--- src/rtl/vram_arbiter.sv ---
// ---------------------------------------------------------------------------
// vram_arbiter
//
// Shares one single-port 320x240x8 frame RAM between three requesters: the
// VGA scanout reader, the zoom engine and the host load/store port. Requests
// are serialised through a three-state sequencer (IDLE -> ISSUE -> WAIT_RD),
// and read data comes back with a fixed, cycle-exact latency.
//
// Every output is registered. A request sampled at the edge that ends an
// IDLE cycle shows up as gnt/mem_*/addr_err in the very next cycle.
//
// Ports
//   i_clock                      single clock, rising edge
//   i_reset_n                    asynchronous active-low reset
//   i_vga_req / i_vga_addr       scanout read request (read-only requester)
//   o_vga_gnt / o_vga_rvalid     1-cycle issue pulse / 1-cycle data pulse
//   i_eng_req / i_eng_wr         engine request, wr=1 means write
//   i_eng_addr / i_eng_wdata     engine address and write data
//   o_eng_gnt / o_eng_rvalid     as for vga
//   i_host_req / i_host_wr       host request, wr=1 means write
//   i_host_addr / i_host_wdata   host address and write data
//   o_host_gnt / o_host_rvalid   as for vga
//   o_rdata                      shared read-return data, held until next read
//   o_addr_err                   1-cycle pulse: issued address > MAX_ADDR
//   o_busy                       high whenever the sequencer is not in IDLE
//   o_mem_addr / o_mem_wdata     RAM address and write data
//   o_mem_wren                   RAM write enable
//   i_mem_rdata                  RAM read data, RD_LATENCY cycles after issue
// ---------------------------------------------------------------------------
module vram_arbiter #(
  parameter int ADDR_W     = 17,
  parameter int DATA_W     = 8,
  parameter int RD_LATENCY = 2,      // legal range 1..3
  parameter int MAX_ADDR   = 76799
) (
  input  logic              i_clock,
  input  logic              i_reset_n,

  input  logic              i_vga_req,
  input  logic [ADDR_W-1:0] i_vga_addr,
  output logic              o_vga_gnt,
  output logic              o_vga_rvalid,

  input  logic              i_eng_req,
  input  logic              i_eng_wr,
  input  logic [ADDR_W-1:0] i_eng_addr,
  input  logic [DATA_W-1:0] i_eng_wdata,
  output logic              o_eng_gnt,
  output logic              o_eng_rvalid,

  input  logic              i_host_req,
  input  logic              i_host_wr,
  input  logic [ADDR_W-1:0] i_host_addr,
  input  logic [DATA_W-1:0] i_host_wdata,
  output logic              o_host_gnt,
  output logic              o_host_rvalid,

  output logic [DATA_W-1:0] o_rdata,
  output logic              o_addr_err,
  output logic              o_busy,

  output logic [ADDR_W-1:0] o_mem_addr,
  output logic [DATA_W-1:0] o_mem_wdata,
  output logic              o_mem_wren,
  input  logic [DATA_W-1:0] i_mem_rdata
);

  typedef enum logic [1:0] {
    ST_IDLE    = 2'd0,
    ST_ISSUE   = 2'd1,
    ST_WAIT_RD = 2'd2
  } state_t;

  typedef enum logic [1:0] {
    OWN_VGA  = 2'd0,
    OWN_ENG  = 2'd1,
    OWN_HOST = 2'd2
  } owner_t;

  localparam logic [ADDR_W-1:0] LP_MAX_ADDR = ADDR_W'(MAX_ADDR);

  // The WAIT_RD counter starts at RD_LATENCY-1 and captures at zero, which
  // puts the capture edge at the end of cycle issue+RD_LATENCY.
  localparam logic [1:0] LP_CNT_INIT = 2'(RD_LATENCY - 1);

  // Sequencer state and bookkeeping for the transaction in flight
  state_t              r_state;
  owner_t              r_owner;
  logic                r_is_wr;
  logic                r_oob;
  logic [1:0]          r_cnt;

  // Round-robin pointer between engine and host: 1 = engine wins a tie
  logic                r_rr_eng;

  // Registered outputs
  logic                r_vga_gnt;
  logic                r_eng_gnt;
  logic                r_host_gnt;
  logic                r_vga_rvalid;
  logic                r_eng_rvalid;
  logic                r_host_rvalid;
  logic [DATA_W-1:0]   r_rdata;
  logic                r_addr_err;
  logic                r_busy;
  logic [ADDR_W-1:0]   r_mem_addr;
  logic [DATA_W-1:0]   r_mem_wdata;
  logic                r_mem_wren;

  // Arbitration results for the current cycle
  logic                w_pick_vga;
  logic                w_pick_eng;
  logic                w_pick_host;
  logic                w_any_req;
  owner_t              w_sel_owner;
  logic                w_sel_wr;
  logic [ADDR_W-1:0]   w_sel_addr;
  logic [DATA_W-1:0]   w_sel_wdata;
  logic                w_sel_oob;

  // Fixed priority for scanout, round robin between engine and host. The
  // pointer only matters when both of them are asking in the same cycle.
  assign w_pick_vga  = i_vga_req;
  assign w_pick_eng  = !i_vga_req && i_eng_req  && (!i_host_req || r_rr_eng);
  assign w_pick_host = !i_vga_req && i_host_req && (!i_eng_req  || !r_rr_eng);
  assign w_any_req   = i_vga_req || i_eng_req || i_host_req;

  // Route the winner's op, address and data onto one set of wires. The
  // scanout port can only read, so it contributes no write data.
  always_comb begin
    w_sel_owner = OWN_VGA;
    w_sel_wr    = 1'b0;
    w_sel_addr  = '0;
    w_sel_wdata = '0;
    if (w_pick_vga) begin
      w_sel_owner = OWN_VGA;
      w_sel_addr  = i_vga_addr;
    end else if (w_pick_eng) begin
      w_sel_owner = OWN_ENG;
      w_sel_wr    = i_eng_wr;
      w_sel_addr  = i_eng_addr;
      w_sel_wdata = i_eng_wdata;
    end else if (w_pick_host) begin
      w_sel_owner = OWN_HOST;
      w_sel_wr    = i_host_wr;
      w_sel_addr  = i_host_addr;
      w_sel_wdata = i_host_wdata;
    end
  end

  assign w_sel_oob = (w_sel_addr > LP_MAX_ADDR);

  // Sequencer with registered outputs. Grants, strobes and the RAM address
  // are loaded on the edge that leaves IDLE so they are valid throughout
  // the ISSUE cycle; rvalid is loaded on the edge that leaves WAIT_RD so it
  // coincides with the first IDLE cycle. An out-of-range access is still
  // granted, but the RAM sees address 0 with no write strobe, and a read of
  // it returns 0 instead of whatever the RAM produces.
  always_ff @(posedge i_clock or negedge i_reset_n) begin
    if (!i_reset_n) begin
      r_state       <= ST_IDLE;
      r_owner       <= OWN_VGA;
      r_is_wr       <= 1'b0;
      r_oob         <= 1'b0;
      r_cnt         <= '0;
      r_rr_eng      <= 1'b1;
      r_vga_gnt     <= 1'b0;
      r_eng_gnt     <= 1'b0;
      r_host_gnt    <= 1'b0;
      r_vga_rvalid  <= 1'b0;
      r_eng_rvalid  <= 1'b0;
      r_host_rvalid <= 1'b0;
      r_rdata       <= '0;
      r_addr_err    <= 1'b0;
      r_busy        <= 1'b0;
      r_mem_addr    <= '0;
      r_mem_wdata   <= '0;
      r_mem_wren    <= 1'b0;
    end else begin
      r_vga_rvalid  <= 1'b0;
      r_eng_rvalid  <= 1'b0;
      r_host_rvalid <= 1'b0;

      case (r_state)
        ST_IDLE: begin
          if (w_any_req) begin
            r_state     <= ST_ISSUE;
            r_busy      <= 1'b1;
            r_owner     <= w_sel_owner;
            r_is_wr     <= w_sel_wr;
            r_oob       <= w_sel_oob;
            r_vga_gnt   <= w_pick_vga;
            r_eng_gnt   <= w_pick_eng;
            r_host_gnt  <= w_pick_host;
            r_mem_addr  <= w_sel_oob ? '0 : w_sel_addr;
            r_mem_wdata <= w_sel_wdata;
            r_mem_wren  <= w_sel_wr && !w_sel_oob;
            r_addr_err  <= w_sel_oob;
            // Scanout grants leave the engine/host fairness untouched.
            if (!w_pick_vga) begin
              r_rr_eng <= !r_rr_eng;
            end
          end
        end

        ST_ISSUE: begin
          r_vga_gnt  <= 1'b0;
          r_eng_gnt  <= 1'b0;
          r_host_gnt <= 1'b0;
          r_mem_wren <= 1'b0;
          r_addr_err <= 1'b0;
          if (r_is_wr) begin
            r_state <= ST_IDLE;
            r_busy  <= 1'b0;
          end else begin
            r_state <= ST_WAIT_RD;
            r_cnt   <= LP_CNT_INIT;
          end
        end

        ST_WAIT_RD: begin
          if (r_cnt == 2'd0) begin
            r_state       <= ST_IDLE;
            r_busy        <= 1'b0;
            r_rdata       <= r_oob ? '0 : i_mem_rdata;
            r_vga_rvalid  <= (r_owner == OWN_VGA);
            r_eng_rvalid  <= (r_owner == OWN_ENG);
            r_host_rvalid <= (r_owner == OWN_HOST);
          end else begin
            r_cnt <= r_cnt - 2'd1;
          end
        end

        default: begin
          r_state <= ST_IDLE;
          r_busy  <= 1'b0;
        end
      endcase
    end
  end

  assign o_vga_gnt     = r_vga_gnt;
  assign o_eng_gnt     = r_eng_gnt;
  assign o_host_gnt    = r_host_gnt;
  assign o_vga_rvalid  = r_vga_rvalid;
  assign o_eng_rvalid  = r_eng_rvalid;
  assign o_host_rvalid = r_host_rvalid;
  assign o_rdata       = r_rdata;
  assign o_addr_err    = r_addr_err;
  assign o_busy        = r_busy;
  assign o_mem_addr    = r_mem_addr;
  assign o_mem_wdata   = r_mem_wdata;
  assign o_mem_wren    = r_mem_wren;

endmodule
--- config.mk ---
export PLATFORM = asap7
export DESIGN_NAME = vram_arbiter
export DESIGN_NICKNAME = d
export VERILOG_FILES = /design/src/rtl/vram_arbiter.sv
export SDC_FILE = /design/constraint.sdc
export NUM_CORES = 1
export LEC_CHECK = 0
export ABC_AREA = 1
export BUFFER_PORTS_ARGS = -buffer_cell BUFx4_ASAP7_75t_R
export CAP_MARGIN = 5
export CELL_PAD_IN_SITES_DETAIL_PLACEMENT = 0
export CELL_PAD_IN_SITES_GLOBAL_PLACEMENT = 1
export CORE_UTILIZATION = 35
export CORNER = BC
export CTS_BUF_LIST = BUFx4_ASAP7_75t_R BUFx8_ASAP7_75t_R
export DETAILED_ROUTE_END_ITERATION = 8
export PLACE_DENSITY = 0.87
export SYNTH_ARGS = -nofsm -noshare
export SYNTH_HDL_FRONTEND = slang
export SYNTH_SLANG_ARGS = --single-unit
--- constraint.sdc ---
# times in ps, capacitances in fF
create_clock -name i_clock -period 179 [get_ports i_clock]
set_input_delay 35.8 -clock i_clock [delete_from_list [all_inputs] [get_ports i_clock]]
set_output_delay 35.8 -clock i_clock [all_outputs]
set_load 1 [all_outputs]
---- Word-level counts from Yosys, hierarchy flattened ----
Cells that the tools add are included.
storage, ports and cells
  bits in registers ....................... 51
  input port bits ......................... 82
  output and inout port bits .............. 42
operators by class
  add/sub/neg operators ................... 1
  magnitude comparators ................... 1
  eq/ne operators ......................... 9
  muxes and demuxes ....................... 41
  bitwise operators ....................... 1
  reduce and logical (&&, ||, !) cells .... 26
operators with widths
  kind                                                   count
  two-way mux 17 bit                                     4
  two-way mux 8 bit                                      4
  greater-than comparator 17 bit, second input constant  1
  two-way mux 1 bit                                      17
  two-way mux 2 bit                                      8
  != test 2 bit, second input constant                   5
  case mux 1 bit (2 select lines)                        5
  AND reduction 3 bit                                    3
  AND reduction 2 bit                                    4
  zero test 2 bit                                        3
  case mux 2 bit (3 select lines)                        1
  logical AND 1 bit                                      5
  zero test 1 bit                                        5
  equality test 2 x 1 -> 1 bit, second input constant    2
  equality test 2 bit, second input constant             2
  logical OR 1 bit                                       4
  case mux 2 bit (2 select lines)                        1
  nonzero test 2 bit                                     2
  case mux 1 bit (3 select lines)                        1
  subtractor 2 x 1 -> 2 bit, second input constant       1
  inverter 1 bit                                         1

---- Longest topological paths before layout ----
Gate-level depths: netlist of the first run.
  depth in word-level cells ............... 11
  depth in mapped cells ................... 10
  mapped depth without buffers ............ 9

---- Worst setup path before layout of the first run ----
OpenSTA, ideal clock, no wires.
  path kind ............................... flip-flop to flip-flop
  start point ............................. reg r_rr_eng
  end point ............................... reg r_mem_addr[16], in the netlist o_mem_addr[16]
  library setup time ...................... 6.9 ps
  arrival time ............................ 184.1 ps
  data required time ...................... 172.1 ps
  slack ................................... -12.0 ps
  cell stages (with the launch flop) ...... 9
  buffers on the path ..................... 1
  cells stage by stage .................... DFFASRHQNx1 NAND2x1 AND3x1 INVx2 NAND2x2 NAND2x2 OAI21x1 BUFx6f AOI21x1
between the ends
  longest elaborated chain between the ends .. 8
  elaborated cells on any way between the ends .. 10
  those cells by class .................... order compare (1); mux (4); reduce/logical (5)
RTL lines
  element                         line  RTL
  start: declaration              94    logic r_rr_eng;
  start signal: assignment        201   r_rr_eng <= !r_rr_eng;
  zero test 1 bit                 125   assign w_pick_host = !i_vga_req && i_host_req && (!i_eng_req || !r_rr_eng);
  logical OR 1 bit                125
  logical AND 1 bit               125
  two-way mux 17 bit              143   end else if (w_pick_host) begin
  two-way mux 17 bit (*)          138   end else if (w_pick_eng) begin
  two-way mux 17 bit (*)          135   if (w_pick_vga) begin
  greater-than comparator 17 bit  151   assign w_sel_oob = (w_sel_addr > LP_MAX_ADDR);
  two-way mux 17 bit (*)          195   r_mem_addr <= w_sel_oob ? '0 : w_sel_addr;
  end signal: assignment          195
  end: declaration                106   logic [ADDR_W-1:0] r_mem_addr;
Mark *: on every way between the ends. The rest lies on a longest branch, timed or not.
A chain may end at the register's enable or synchronous reset.

---- Worst setup path in the final report of the first run ----
Same ends and word-level chain as after synthesis.

==> out/results.tsv, run 1 <==
metric	value	unit
status	complete, but fails checks	
violations	negative setup slack	
placed_area	62.7	um2
htreeDepth	2	
area_growth	48.1	%
dieArea	172	um2
antenna_left	0	
ir_worst_vdd	16700	uV
tightest_slew	97.6	ps
power_leakage	33.4	nW
grt_pass1_wl	1630	um
antenna_cells	0	
synth_top_cell_area_share	44.7	%
pre_cts_ws	-20.5	ps
ioPinCount	124	
clk-insertion-delay-late	43	ps
design_area	64.1	um2
cts_buffers	5	
place_inst	598	
p_comb_share	56.9	%
net-switching-power	857	uW
cp_data_arrival_time	229	ps
synth_fa_ha_area_share	0	%
ys_types	26	
syn_avg_cell_area	0.135	um2
power	2.30	mW
grt.overflow.total	0	
yosys.area_share.simple	19.5	%
root_buffer	BUFx4	
holdBufCountCts	0	
yosys.area.top_type	DFFASRHQNx1	
rows	40	
synth-async-reset-ratio	100	%
coreArea	120	um2
wirelength	998	um
place_congestion	0.539	
power_density	35900	mW/mm2
synth_comb_area_leader	compound AO/OA/AOI/OAI gates	
cp.required	219	ps
synthXorXnorAreaFrac	0.371	%
period_needed	189	ps
worstRegToRegCells	9	
viasPerCell	5.75	
syn_area	43.3	um2
critPathKind	reg -> reg	
hold_violations	0	
initial_core_util	36.2	%
switching_share	37.2	%
firstDrtPassIters	4	
clkPwrFrac	10.0	%
syn-instance-count	321	
hold_slack	3.07	ps
final_core_util	53.6	%
setup_viol	20	
timing.final.ws_setup	-9.78	ps
synth_compound_area_share	24.6	%
pwr-share-seq	33.0	%
rsz0062_at_grt	true	
fin_crit_sh	105	%
fin_cells	609	
reg2reg_slack	-10	ps
final_max_slew_viol_count	0	
synth_flop_cell	DFFASRHQNx1	
clock-skew-final	2.68	ps
timing.fmax	5300	MHz
cts.path.max_buffers	2	
cap_violations	0	
drc	0	
die_x	13.1	um
drive_above_1_share	37.8	%
synth.ff_latch_count	51	
cts.sinks	51	
port_buffers	123	
post_drt_wl_per_cell	1.64	um
synth_most_common_cell	INVx1	
synth.area.top_cells	DFFASRHQNx1 (45%), OAI21x1 (7.5%), NAND2x1 (7.1%)	
cts_tree	built	
synthTopCellsByCount	INVx1 (69), DFFASRHQNx1 (51), NAND2x1 (35)	
grt_max_degree	49	
hold_class	in -> async	
path_max_fanout	8	
yosysWarnings	1	
grt_use_total	7.06	%
clk_pin_slew	20	ps
worst_setup_path_start_kind	flip-flop	
place_hpwl	837	um
die_h	13.1	um
finalSetupTns	-152	ps
drt_iter0_drc	69	
fin_nets	610	
vias	3503	
relSlewSlack	69.5	%
grt_pass1_vias	3433	
end_kind	flip-flop	
internal_power	1.44	mW
synth_seq_area_share	44.7	%
cells in the final DEF (no fill, tap or decap), types with 4 or more instances in the layout:
cell / synthesis / routed
BUFx4: 0 / 128
INVx1: 69 / 69
DFFASRHQNx1: 51 / 51
TIEHIx1: 1 / 51
BUFx3: 2 / 34
NAND2x1: 35 / 30
OAI21x1: 28 / 28
NOR2x1: 20 / 20
AND3x1: 20 / 20
AO21x1: 17 / 17
AOI21x1: 12 / 12
AOI22x1: 11 / 11
AO22x1: 10 / 10
NAND2x2: 4 / 9
AND2x2: 9 / 9
AO221x1: 8 / 8
BUFx6f: 1 / 6
INVx2: 3 / 4
metal layers:
layer | up-vias | routed length [um] | part of all wire (%) | track usage [%]
M1 | 1385 | - | - | -
M2 | 1826 | 375 | 38 | 15.4
M3 | 220 | 461 | 46 | 13.5
M4 | 72 | 99 | 9.9 | 3.05
M5 | 0 | 61 | 6.1 | 2.82
M6 | 0 | 0 | 0 | 0
M7 | - | 0 | 0 | 0
power groups by stage:
stage	Clock [mW]	Combinational (mW)	Sequential, mW
floorplan	0	0.773	0.761
global placement	0	1.29	0.774
detailed placement	0	1.30	0.776
CTS	0.235	1.31	0.763
global route	0.245	1.38	0.771
finish	0.231	1.31	0.760
worst max-delay path: stages, from the launching register on:
cell and delay, ps:
DFFASRHQNx1 49, BUFx3 20, NAND2x2 15, AND2x4 22, NAND2x1 8, NAND2x1 12
AOI21x1 11, OAI21x1 15, BUFx4f 22, AOI21x1 8
cell families after synthesis:
kind of cell | count (synthesis)
buffers and inverters | 87
flip-flops | 51
XOR/XNOR | 1
other | 1
AO/OA/AOI/OAI | 89
AND/OR/NAND/NOR | 92
area by class of cell:
type	count	area (um2)
clock buffer	6	0.685
clock inverter	2	0.131
fill	643	55.4
inverter	73	3.34
multi-input combinational	182	19.5
sequential	51	19.3
tap	80	2.33
tie	51	2.23
timing repair buffer	164	16.5
state kept, by name, indices dropped and copies added (netlist names), 2 cells and up:
name / flops
r_cnt: 2
o_rdata: 8
o_mem_addr: 17
r_owner: 2
o_mem_wdata: 8
r_state: 2
timing repair:
item,4_1_cts,5_1_grt
pin swaps,0,1
cloned,0,1
gates resized for setup,1,6
setup buffers,0,2
endpoints found under the setup margin,20,29
final timing paths:
check                                 end           from
hold / removal              o_host_rvalid      i_reset_n
setup / recovery           o_mem_addr[16]       r_rr_eng
max in group asynchronous  o_mem_addr[12]      i_reset_n
hold reg to reg                   r_is_wr        r_is_wr
min in group i_clock        o_mem_addr[0]  i_vga_addr[0]
setup reg to reg           o_mem_addr[16]       r_rr_eng
(Power assumes the default switching activity.)
==> inputs of run 2 (changes only) <==
--- a/config.mk
+++ b/config.mk
@@ -11,9 +11,9 @@
 export CELL_PAD_IN_SITES_DETAIL_PLACEMENT = 0
 export CELL_PAD_IN_SITES_GLOBAL_PLACEMENT = 1
-export CORE_UTILIZATION = 35
+export CORE_UTILIZATION = 36
 export CORNER = BC
 export CTS_BUF_LIST = BUFx4_ASAP7_75t_R BUFx8_ASAP7_75t_R
 export DETAILED_ROUTE_END_ITERATION = 8
-export PLACE_DENSITY = 0.87
+export PLACE_DENSITY = 0.89
 export SYNTH_ARGS = -nofsm -noshare
 export SYNTH_HDL_FRONTEND = slang
--- a/constraint.sdc
+++ b/constraint.sdc
@@ -3,3 +3,3 @@
 set_input_delay 35.8 -clock i_clock [delete_from_list [all_inputs] [get_ports i_clock]]
 set_output_delay 35.8 -clock i_clock [all_outputs]
-set_load 1 [all_outputs]
+set_load 10 [all_outputs]
==> out/results.tsv, run 2 (synthesis gave the netlist of run 1 again) <==
metric	value	unit	change
path_max_fanout	6		-2
cp.required	211	ps	-8 ps
cts.sinks	51		unchanged
cap_violations	0		unchanged
die_h	13.0	um	-1.2%
grt_max_degree	52		+6.1%
grt.overflow.total	0		unchanged
worst_setup_path_start_kind	flip-flop		
design_area	64.4	um2	+0.50%
cts.path.max_buffers	2		unchanged
mostFrequentLayoutCell	BUFx4		
antenna_left	0		unchanged
rows	40		unchanged
viasPerCell	5.81		+0.92%
place_hpwl	833	um	-0.51%
root_buffer	BUFx4		
setup_viol	19		-5.0%
ioPinCount	124		unchanged
fin_crit_sh	105	%	-0.22 points
hold_violations	0		unchanged
drive_above_1_share	38.2	%	+0.42 points
violations	negative setup slack		
place_inst	597		-0.17%
final_max_slew_viol_count	0		unchanged
fin_cells	611		+0.33%
die_x	13.0	um	-1.2%
port_buffers	123		unchanged
power_density	44200	mW/mm2	+23%
clk_pin_slew	20	ps	about the same
dieArea	168	um2	-2.4%
critPathKind	reg -> reg		
cts_buffers	5		unchanged
largest_reg_flops	17		unchanged
power_leakage	33.9	nW	+1.5%
grt_pass1_vias	3501		+2.0%
clock-skew-final	3.28	ps	+0.595 ps
vias	3547		+1.3%
fillers	653		+1.6%
mostFrequentLayoutCells	BUFx4 (129), INVx1 (69), DFFASRHQNx1 (51), TIEHIx1 (51), BUFx3 (35)		
hold_class	in -> async		
end_kind	flip-flop		
placed_area	62.7	um2	about the same
period_needed	188	ps	-0.390 ps
firstDrtPassIters	4		unchanged
antenna_cells	0		unchanged
timing.fmax	5310	MHz	+0.21%
relSlewSlack	68.2	%	-1.3 points
ir_worst_vdd	24000	uV	+44%
holdBufCountCts	0		unchanged
wirelength	1020	um	+2.5%
rsz0062_at_grt	true		
cp_data_arrival_time	220	ps	-8 ps
clk-insertion-delay-late	44	ps	about the same
status	complete, but fails checks		
tightest_slew	102	ps	+4.07 ps
place_congestion	0.535		-0.63%
grt_pass1_wl	1650	um	+1.3%
htreeDepth	2		unchanged
drt_iter0_drc	59		-14%
drc	0		unchanged
coreArea	118	um2	-1.5%
cts_tree	built		
initial_core_util	36.7	%	+0.54 points
fin_nets	612		+0.33%
area_growth	48.9	%	
post_drt_wl_per_cell	1.67	um	+2.2%
grt_use_total	7.63	%	+0.56 points
timing.final.ws_setup	-9.39	ps	+0.390 ps
==> run 2: path summary, 6_finish.rpt <==
| path | startpoint | end | slack (ps) | cells past startpoint |
|---|---|---|---|---|
| setup / recovery | r_rr_eng | o_mem_addr[2] | -9 | 9 |
| hold / removal | i_reset_n | o_mem_addr[4] | 3 | 1 |
| setup reg to reg | r_rr_eng | o_mem_addr[2] | -9 | 9 |
| hold reg to reg | r_cnt[1] | r_cnt[1] | 37 | 1 |
| max in group asynchronous | i_reset_n | r_rr_eng | 125 | 1 |
| min in group i_clock | i_vga_addr[7] | o_mem_addr[7] | 9 | 3 |
==> run 2: where the power goes <==
group	leakage (nW)	total, mW	switching (mW)	internal (mW)
registers	5.56	0.761	0.0990	0.662
logic	27.8	1.86	1.17	0.699
clock network	0.554	0.220	0.134	0.0860
total	33.9	2.85	1.40	1.45
==> run 2: worst max-delay path, cell delays in order (launching register included) <==
cell	delay (ps)
DFFASRHQNx1	49
BUFx3	18
NAND2x2	10
AND2x4	21
NAND2x2	11
NAND2x2	8
AOI21x1	11
OAI21x1	13
BUFx3	22
OAI21x1	10
==> run 2: layout make-up <==
cell class              count  area (um2)  share of cell area [%]
multi-input cells         183        19.8                    30.7
flip-flops and latches     51        19.3                    30.0
repair buffers            165        16.6                    25.8
inverters                  73        3.34                    5.18
well taps                  80        2.33                    3.62
tie cells                  51        2.23                    3.46
clock buffers               6       0.612                   0.950
clock inverters             2       0.146                   0.226
==> run 2: metal layers <==
metal  global-route usage (%)  vias up  wire length [um]
M1                          -     1390                 -
M2                       16.4     1876               360
M3                       15.5      211               503
M4                       2.75       70               102
M5                       2.77        0                56
M6                          0        0                 0
M7                          0        -                 0
==> run 2: what timing repair did <==
item | CTS | global route
endpoints found under the setup margin | 27 | 31
cloned | 1 | 1
resized for setup | 7 | 2
pin swaps | 1 | 3
setup buffers | 3 | 1
==> run 2: stage by stage <==
stage               setup TNS [ps]  total power [mW]  hold WS, ps  setup WS (ps)  util, %
detailed placement            -481              2.61         37.7          -21.7     53.2
global route                  -297              2.94         2.98          -16.9     54.7
CTS                           -111              2.85         6.57          -7.50     54.4
floorplan                     -127              2.07         10.0          -12.0        -
global placement              -422              2.60         37.4          -18.9     53.2
finish                        -146              2.85         2.65          -9.39     54.7
==> inputs of run 3 (changes only) <==
CELL_PAD_IN_SITES_DETAIL_PLACEMENT = not set   (was 0)
CELL_PAD_IN_SITES_GLOBAL_PLACEMENT = not set   (was 1)
CORE_UTILIZATION = 47   (was 36)
CTS_CLUSTER_SIZE = 16   (was not set)
PLACE_DENSITY = 0.88   (was 0.89)
==> out/results.tsv, run 3 (synthesis gave the netlist of run 1 again) <==
metric	value	unit	change
status	complete, but fails checks		
violations	negative hold slack, negative setup slack		
antenna_cells	0		unchanged
holdBufCountCts	0		unchanged
grt_max_degree	45		-13%
p_comb_share	65.2	%	-0.3 points
cts_buffers	5		unchanged
timing.fmax	5300	MHz	-0.16%
cp_common_cell	NAND2x2		
coreArea	90.3	um2	-23%
cp.required	209	ps	-2 ps
wirelength	983	um	-3.9%
final_max_slew_viol_count	0		unchanged
internal_power	1.43	mW	-1.2%
tightest_slew	92.8	ps	-8.92 ps
fin_cells	599		-2.0%
crit_start	r_rr_eng		
power_leakage	33.3	nW	-1.7%
rsz0062_at_grt	true		
cap_violations	0		unchanged
mostFrequentLayoutCell	BUFx4		
cts.path.max_buffers	2		unchanged
vias	3560		+0.37%
switching_share	49.4	%	+0.31 points
grt_pass1_wl	1610	um	-2.4%
ioPinCount	124		unchanged
rows	35		-13%
fin_nets	610		-0.33%
reg2reg_from	r_rr_eng		
clkPwrFrac	7.7	%	about the same
critPathKind	reg -> reg		
end_kind	flip-flop		
place_congestion	0.549		+2.6%
power	2.83	mW	-0.61%
setup_viol	16		-3
period_needed	189	ps	+0.310 ps
grt.overflow.total	0		unchanged
post_drt_wl_per_cell	1.64	um	-2.0%
clk_pin_slew	22	ps	+2 ps
hold_class	in -> async		
mostFrequentLayoutCells	BUFx4 (128), INVx1 (69), DFFASRHQNx1 (51), TIEHIx1 (51), NAND2x1 (34)		
fin_crit_sh	105	%	+0.17 points
power_density	44400	mW/mm2	+0.58%
antenna_left	0		unchanged
slowest_stage	DFFASRHQNx1		
cp_slowest_stage_delay	50	ps	+2 ps
htreeDepth	2		unchanged
dieArea	134	um2	-20%
cp_top_family	simple AND/OR/NAND/NOR gates		
path_max_fanout	12		+6
firstDrtPassIters	4		unchanged
final_core_util	70.5	%	+16 points
hold_slack	-2.52	ps	-5.17 ps
die_h	11.6	um	-11%
cts_tree	built		
die_x	11.6	um	-11%
cp_data_arrival_time	219	ps	-2 ps
cp_cell_sequence	BUFx3 -> NAND2x2 -> AND2x4 -> NAND2x1 -> NAND2x2 -> NAND2x2 -> OAI21x1 -> BUFx6f -> OAI21x1		
relSlewSlack	71.0	%	+2.8 points
drt_iter0_drc	145		+150%
worst_setup_path_start_kind	flip-flop		
clock-skew-final	3.89	ps	+0.610 ps
cts.sinks	51		unchanged
grt_pass1_vias	3502		+0.029%
grt_use_total	9.02	%	+1.4 points
drive_above_1_share	37.1	%	-1.2 points
root_buffer	BUFx4		
ir_worst_vdd	17100	uV	-29%
largest_reg_flops	17		unchanged
place_inst	588		-1.5%
area_growth	47.1	%	
viasPerCell	5.94		+2.4%
pwr-share-seq	27.1	%	+0.4 points
drc	0		unchanged
cp_num_buf_inv	2		unchanged
place_hpwl	825	um	-1.0%
clk-insertion-delay-late	45	ps	about the same
initial_core_util	47.9	%	+11 points
net-switching-power	1.40	mW	about the same
port_buffers	123		unchanged
hold_violations	3		+3
timing.final.ws_setup	-9.70	ps	-0.310 ps
run 3: power by group through the flow:
stage / Combinational [mW] / Clock [mW] / Sequential, mW
after floorplan: 1.30 / 0 / 0.761
after global placement: 1.81 / 0 / 0.778
after detailed placement: 1.83 / 0 / 0.782
after CTS: 1.83 / 0.221 / 0.769
after global routing: 1.90 / 0.233 / 0.778
final: 1.84 / 0.219 / 0.767
run 3: cell type report:
type	instances	area, um2
Clock buffer	5	0.510
Clock inverter	3	0.233
Fill cell	467	26.7
Inverter	73	3.34
Multi-Input combinational cell	183	19.5
Sequential cell	51	19.3
Tap cell	70	2.04
Tie cell	51	2.23
Timing Repair Buffer	163	16.5
run 3: final timing paths:
path                       depth (start not counted)        endpoint  slack (ps)
hold reg to reg                                    1        r_cnt[1]          38
min in group i_clock                               2  o_mem_wdata[2]           9
hold / removal                                     1      o_rdata[5]          -3
setup reg to reg                                   9   o_mem_addr[9]         -10
max in group asynchronous                          2  o_mem_addr[12]         126
setup / recovery                                   9   o_mem_addr[9]         -10
run 3: routing by layer:
metal / vias to the layer above / wire length [um] / track usage (%)
M3: 238 / 488 / 18.7
M7: - / 0 / 0
M4: 70 / 118 / 3.34
M1: 1386 / - / -
M6: 0 / 0 / 0
M2: 1866 / 335 / 19.5
M5: 0 / 40 / 2.54
run 3: what timing repair did:
action | CTS | global route
endpoints found under the setup margin | 21 | 30
gates resized for setup | 0 | 4
cloned | 1 | 0
setup buffers | 0 | 2
pin swaps | 1 | 1
run 3: stage by stage:
stage / setup WS, ps / instance area (um2) / TNS [ps]
2_1_floorplan: -12.0 / 45.5 / -127
3_3_place_gp: -12.2 / 62.5 / -217
3_5_place_dp: -16.7 / 62.5 / -309
4_1_cts: -8.74 / 63.3 / -117
5_1_grt: -14.6 / 63.7 / -202
6_report: -9.70 / 63.7 / -102
run 3: worst reg2reg max path, stage by stage (launching register included):
cell and delay (ps):
DFFASRHQNx1 50, BUFx3 19, NAND2x2 10, AND2x4 19, NAND2x1 12, NAND2x2 10, NAND2x2 12, OAI21x1 10
BUFx6f 20, OAI21x1 13
